==> src/rtl/bus_slave_regs.sv <==
// Register-file bus slave: R0..R6 read/write, R7 read-only access counter.
// Each access waits WAIT_CYCLES cycles, then answers with a one-cycle rdy_.
`ifndef WORD_ADDR_BUS
`define WORD_ADDR_BUS 29:0
`endif
`ifndef WORD_DATA_BUS
`define WORD_DATA_BUS 31:0
`endif
`ifndef ENABLE_
`define ENABLE_ 1'b0
`endif
`ifndef DISABLE_
`define DISABLE_ 1'b1
`endif
`ifndef READ
`define READ 1'b1
`endif
`ifndef WRITE
`define WRITE 1'b0
`endif

module bus_slave_regs #(
    parameter int WAIT_CYCLES = 2
) (
    input  logic                  clk,
    input  logic                  reset,
    input  logic                  cs_,
    input  logic                  as_,
    input  logic                  rw,
    input  logic [`WORD_ADDR_BUS] addr,
    input  logic [`WORD_DATA_BUS] wrData,
    output logic [`WORD_DATA_BUS] rdData,
    output logic                  rdy_
);

    typedef enum logic [1:0] {
        IDLE,
        WAIT,
        ACK
    } state_t;

    localparam logic [3:0] WAIT_LOAD =
        (WAIT_CYCLES > 0) ? 4'(WAIT_CYCLES - 1) : 4'd0;

    state_t      state;
    logic [3:0]  wait_cnt;
    logic [2:0]  sel;
    logic        is_read;
    logic [31:0] wdata;
    logic [31:0] regs [0:6];
    logic [15:0] acc_count;

    logic        req;
    logic [2:0]  ack_sel;
    logic        ack_read;
    logic [31:0] ack_value;
    logic        unused_addr;

    assign req = (cs_ == `ENABLE_) && (as_ == `ENABLE_);
    assign unused_addr = ^addr[29:3];

    // With no wait cycles, ACK is entered straight from IDLE, so the
    // read value must come from the live inputs rather than the latches.
    assign ack_sel  = (state == IDLE) ? addr[2:0] : sel;
    assign ack_read = (state == IDLE) ? (rw == `READ) : is_read;

    always_comb begin
        ack_value = '0;
        if (ack_read) begin
            if (ack_sel == 3'd7)
                ack_value = {16'h0000, acc_count};
            else
                ack_value = regs[ack_sel];
        end
    end

    always_ff @(posedge clk) begin
        if (reset) begin
            state     <= IDLE;
            rdy_      <= `DISABLE_;
            rdData    <= '0;
            wait_cnt  <= '0;
            acc_count <= '0;
            sel       <= '0;
            is_read   <= 1'b0;
            wdata     <= '0;
            for (int i = 0; i < 7; i++)
                regs[i] <= '0;
        end else begin
            unique case (state)
                IDLE: begin
                    if (req) begin
                        sel     <= addr[2:0];
                        is_read <= (rw == `READ);
                        wdata   <= wrData;
                        if (WAIT_CYCLES == 0) begin
                            state  <= ACK;
                            rdy_   <= `ENABLE_;
                            rdData <= ack_value;
                        end else begin
                            state    <= WAIT;
                            wait_cnt <= WAIT_LOAD;
                        end
                    end
                end
                WAIT: begin
                    if (!req) begin
                        state    <= IDLE;
                        wait_cnt <= '0;
                    end else if (wait_cnt == 4'd0) begin
                        state  <= ACK;
                        rdy_   <= `ENABLE_;
                        rdData <= ack_value;
                    end else begin
                        wait_cnt <= wait_cnt - 4'd1;
                    end
                end
                ACK: begin
                    state     <= IDLE;
                    rdy_      <= `DISABLE_;
                    rdData    <= '0;
                    acc_count <= acc_count + 16'd1;
                    if (!is_read && sel != 3'd7)
                        regs[sel] <= wdata;
                end
                default: begin
                    state <= IDLE;
                end
            endcase
        end
    end

endmodule
==> config.mk <==
export PLATFORM = asap7
export DESIGN_NAME = bus_slave_regs
export DESIGN_NICKNAME = d
export VERILOG_FILES = /design/src/rtl/bus_slave_regs.sv
export SDC_FILE = /design/constraint.sdc
export NUM_CORES = 1
export LEC_CHECK = 0
export BUFFER_PORTS_ARGS = -buffer_cell BUFx2_ASAP7_75t_R
export CORE_UTILIZATION = 60
export CORNER = BC
export CTS_CLUSTER_DIAMETER = 20
export DETAILED_ROUTE_END_ITERATION = 7
export MAX_ROUTING_LAYER = M5
export PLACE_DENSITY = 0.79
export SYNTH_ARGS = -nofsm -noshare
export SYNTH_HDL_FRONTEND = slang
export SYNTH_SLANG_ARGS = --single-unit
==> constraint.sdc <==
# times in ps, capacitances in fF
create_clock -name clk -period 600 [get_ports clk]
set_input_delay 60 -clock clk [delete_from_list [all_inputs] [get_ports clk]]
set_output_delay 60 -clock clk [all_outputs]
set_load 1 [all_outputs]
==> metrics.txt <==
# TYPE chip_impl_metric gauge
chip_impl_info{name="critical-path-top-cell-by-count",value="NAND2x2_ASAP7_75t_R"} 1
chip_impl_info{name="critical_path.slowest_cell",value="OR2x2_ASAP7_75t_R"} 1
chip_impl_metric{name="grt_max_degree",unit=""} 134
chip_impl_metric{name="wirelength",unit="um"} 4930
chip_impl_metric{name="gr-total-overflow",unit=""} 0
chip_impl_metric{name="grt.m2_usage",unit="%"} 30.9
chip_impl_metric{name="synth_seq_cells",unit=""} 315
chip_impl_metric{name="critPathMaxFanout",unit=""} 61
chip_impl_metric{name="io_pins",unit=""} 100
chip_impl_metric{name="count_of_buffers_inserted_at_the_top_level_ports",unit=""} 72
chip_impl_metric{name="wire_length_of_the_first_global_routing_pass",unit="um"} 7480
chip_impl_info{name="synth_largest_area_cell",value="DFFHQNx1_ASAP7_75t_R"} 1
chip_impl_metric{name="synth_top_cell_area_share",unit="%"} 41.5
chip_impl_metric{name="vdd_drop_max",unit="mV"} 2.34
chip_impl_info{name="root_buffer",value="BUFx4_ASAP7_75t_R"} 1
chip_impl_metric{name="routed_wire_length_per_instance",unit="um"} 2.78
chip_impl_metric{name="report.final.hold_viol_count",unit=""} 0
chip_impl_metric{name="post_syn_area_per_cell",unit="um2"} 0.132
chip_impl_metric{name="floorplan.die_area",unit="um2"} 450
chip_impl_metric{name="max_clock_freq",unit="GHz"} 2.58
chip_impl_metric{name="num-nets-final",unit=""} 1679
chip_impl_metric{name="synthesis.yosys.warnings",unit=""} 2
chip_impl_metric{name="place.gp.congestion",unit=""} 0.600
chip_impl_info{name="cts_tree",value="built"} 1
chip_impl_metric{name="register_clock_pin_slew_on_the_reported_worst_setup_and_hold_paths",unit="ps"} 13
chip_impl_metric{name="synth_seq_area_share",unit="%"} 41.5
chip_impl_info{name="grt_setup_unrepaired",value="false"} 1
chip_impl_info{name="leading_post_synthesis_cells_by_cell_area",value="DFFHQNx1_ASAP7_75t_R, OAI21x1_ASAP7_75t_R, OR3x1_ASAP7_75t_R, AO21x1_ASAP7_75t_R, BUFx2_ASAP7_75t_R"} 1
chip_impl_metric{name="final_cells",unit=""} 1775
chip_impl_metric{name="chipWidth",unit="um"} 21.2
chip_impl_info{name="worst_min_path_class",value="in2reg"} 1
chip_impl_metric{name="synth_area",unit="um2"} 222
chip_impl_metric{name="chipHeight",unit="um"} 21.2
chip_impl_metric{name="fin_hold_ws",unit="ps"} 8.49
chip_impl_metric{name="slew_viol_final",unit=""} 47
chip_impl_metric{name="cts.sink_count",unit=""} 315
chip_impl_metric{name="reg2reg_depth",unit=""} 7
chip_impl_info{name="end_kind",value="flop"} 1
chip_impl_info{name="run_status",value="finished with violations"} 1
chip_impl_metric{name="use_m3",unit="%"} 25.7
chip_impl_metric{name="setup-violations-final",unit=""} 0
chip_impl_metric{name="placement_rows",unit=""} 70
chip_impl_metric{name="worst_ep_arrival_time",unit="ps"} 455
chip_impl_metric{name="htreeDepth",unit=""} 2
chip_impl_metric{name="detail-route-antenna-nets",unit=""} 0
chip_impl_metric{name="grt_util_all_layers",unit="%"} 16.7
chip_impl_metric{name="number_of_global_route_vias_before_repair",unit=""} 13957
chip_impl_metric{name="antenna_cells_inserted",unit=""} 0
chip_impl_metric{name="dp_hpwl",unit="um"} 2740
chip_impl_metric{name="syn_nets",unit=""} 1741
chip_impl_metric{name="hold_depth",unit=""} 2
chip_impl_metric{name="overall_via_count_from_detail_route",unit=""} 15530
chip_impl_metric{name="core_area",unit="um2"} 362
chip_impl_metric{name="grt_use_m4",unit="%"} 3.82
chip_impl_info{name="critPathKind",value="reg2reg"} 1
chip_impl_metric{name="cts_buffer_depth",unit=""} 3
chip_impl_metric{name="critical_path_required",unit="ps"} 667
chip_impl_metric{name="min_period_over_period",unit="%"} 64.6
chip_impl_metric{name="timing.critical_path.slowest_cell_delay",unit="ps"} 78
chip_impl_metric{name="final.setup.tns",unit="ps"} 0
chip_impl_metric{name="post_route_cells_drive_above_1_share",unit="%"} 25.6
chip_impl_metric{name="postSynthCellCount",unit=""} 1674
chip_impl_metric{name="post-route-min-period",unit="ps"} 388
chip_impl_metric{name="cts.hold.buffers_added",unit=""} 0
chip_impl_metric{name="via_per_inst",unit=""} 8.75
chip_impl_info{name="timing.critical_path.from_type",value="flop"} 1
chip_impl_metric{name="worstMarginPinSlew",unit="ps"} 349
chip_impl_info{name="final_cell_mix",value="DFFHQNx1_ASAP7_75t_R, OR3x1_ASAP7_75t_R, OAI21x1_ASAP7_75t_R, AO21x1_ASAP7_75t_R, AND3x1_ASAP7_75t_R"} 1
chip_impl_metric{name="total_leakage_power",unit="nW"} 140
chip_impl_metric{name="drcViolationCount",unit=""} 0
chip_impl_metric{name="clock_skew",unit="ps"} 4.71
chip_impl_info{name="failing_checks",value="slew limit"} 1
chip_impl_metric{name="synth_cell_types",unit=""} 30
chip_impl_metric{name="cts_post_setup_buffers_inserted",unit=""} 0
chip_impl_metric{name="placed_instances",unit=""} 1714
chip_impl_metric{name="tritoncts.num_buffers",unit=""} 36
chip_impl_metric{name="maxSlewHeadroom",unit="%"} -9.17
chip_impl_metric{name="dr.pass1.iters",unit=""} 4
chip_impl_metric{name="area_growth_syn_to_layout",unit="%"} 2.31
chip_impl_metric{name="cts_resized",unit=""} 0
chip_impl_metric{name="max_cap_viol_count",unit=""} 0
chip_impl_metric{name="drt_iter0_drc",unit=""} 394
chip_impl_info{name="path_cells",value="NAND2x2 -> OR2x2 -> NAND2x2 -> BUFx3 -> AO21x1 -> AOI221x1 -> OA221x2"} 1
chip_impl_metric{name="initial_utilization",unit="%"} 61.2
chip_impl_metric{name="clock_latency_at_the_later_pin_of_the_worst_skew_pair",unit="ps"} 72
chip_impl_info{name="grt.busiest_layer",value="M2"} 1
chip_impl_metric{name="p_per_area",unit="nW/um2"} 7120
chip_impl_info{name="layout_commonest_cell",value="DFFHQNx1_ASAP7_75t_R"} 1
## power by group
group          total, mW  internal [mW]  leakage (nW)  switching [mW]
Combinational      0.181         0.0840          81.6          0.0973
Sequential         0.813          0.802          51.8          0.0113
Clock              0.620          0.339          6.93           0.281
Total               1.61           1.22           140           0.389
## final cells by class
cell class	count	area [um2]
inverters	108	4.74
multi-input cells	1065	111
flip-flops and latches	315	91.9
well taps	140	4.08
repair buffers	86	6.66
clock buffers	61	8.44
fillers	1806	136
## logic make-up (layout without fill, tap and decap cells)
group                  count (synthesis)  in the layout  share of synthesized area (%)
AO/OA/AOI/OAI                        536            536                           28.7
AND/OR/NAND/NOR                      523            523                           20.9
flip-flops                           315            315                           41.5
buffers and inverters                294            255                           8.53
XOR/XNOR                               6              6                          0.434
## worst max-delay path: cells and delay by family, from the launching register on
kind | cells | cell delay (ps)
flip-flops | 1 | 63
AND/OR/NAND/NOR | 3 | 167
buffers and inverters | 1 | 49
AO/OA/AOI/OAI | 3 | 79
## through the flow
step           area (um2)  util (%)  worst slack, ps  power (mW)
2_1_floorplan         222         -              372       0.996
3_3_place_gp          218      60.2              175        1.02
3_5_place_dp          218      60.2              174        1.02
4_1_cts               227      62.6              219        1.61
5_1_grt               227      62.6              203        1.64
6_report              227      62.6              212        1.61
## per-layer routing
layer | wire (um) | vias up
M7 | 0 | -
M6 | 0 | 0
M5 | 104 | 0
M4 | 688 | 123
M3 | 2350 | 1205
M2 | 1780 | 8493
M1 | - | 5709
## cells in the mapped netlist
library cell / count
AOI21x1_ASAP7_75t_R: 1
OAI21x1_ASAP7_75t_R: 166
AO221x1_ASAP7_75t_R: 17
XOR2x2_ASAP7_75t_R: 5
OAI22x1_ASAP7_75t_R: 16
NOR2x2_ASAP7_75t_R: 1
AND4x1_ASAP7_75t_R: 5
OA22x2_ASAP7_75t_R: 16
XNOR2x2_ASAP7_75t_R: 1
BUFx3_ASAP7_75t_R: 11
AOI211x1_ASAP7_75t_R: 1
BUFx2_ASAP7_75t_R: 168
BUFx6f_ASAP7_75t_R: 5
OA221x2_ASAP7_75t_R: 16
OR4x1_ASAP7_75t_R: 6
AND3x1_ASAP7_75t_R: 110
DFFHQNx1_ASAP7_75t_R: 315
NAND2x2_ASAP7_75t_R: 4
NAND2x1_ASAP7_75t_R: 80
OR3x1_ASAP7_75t_R: 177
OR2x2_ASAP7_75t_R: 72
NOR2x1_ASAP7_75t_R: 39
OA21x2_ASAP7_75t_R: 55
AO21x1_ASAP7_75t_R: 146
OR5x1_ASAP7_75t_R: 2
AND2x2_ASAP7_75t_R: 27
BUFx4f_ASAP7_75t_R: 2
INVx1_ASAP7_75t_R: 108
OA211x2_ASAP7_75t_R: 70
AOI221x1_ASAP7_75t_R: 32
## final timing paths
| path | to | slack, ps | start |
|---|---|---|---|
| min reg2reg | wait_cnt[3]$_SDFFE_PP0P_ | 40 | wait_cnt[3]$_SDFFE_PP0P_ |
| max | rdData[15]$_SDFFE_PP0P_ | 212 | state[0]$_SDFFE_PP0P_ |
| max reg2reg | rdData[15]$_SDFFE_PP0P_ | 212 | state[0]$_SDFFE_PP0P_ |
| min | wdata[3]$_SDFFE_PP0P_ | 8 | wrData[3] |
## flip-flops by register name (all words and copies together), names as in the netlist
signal,flops
is_read,1
wait_cnt,4
acc_count,16
state,2
rdy_,1
rdData,32
sel,3
wdata,32
regs,224
Note: power is estimated with default switching activity, not from simulation.
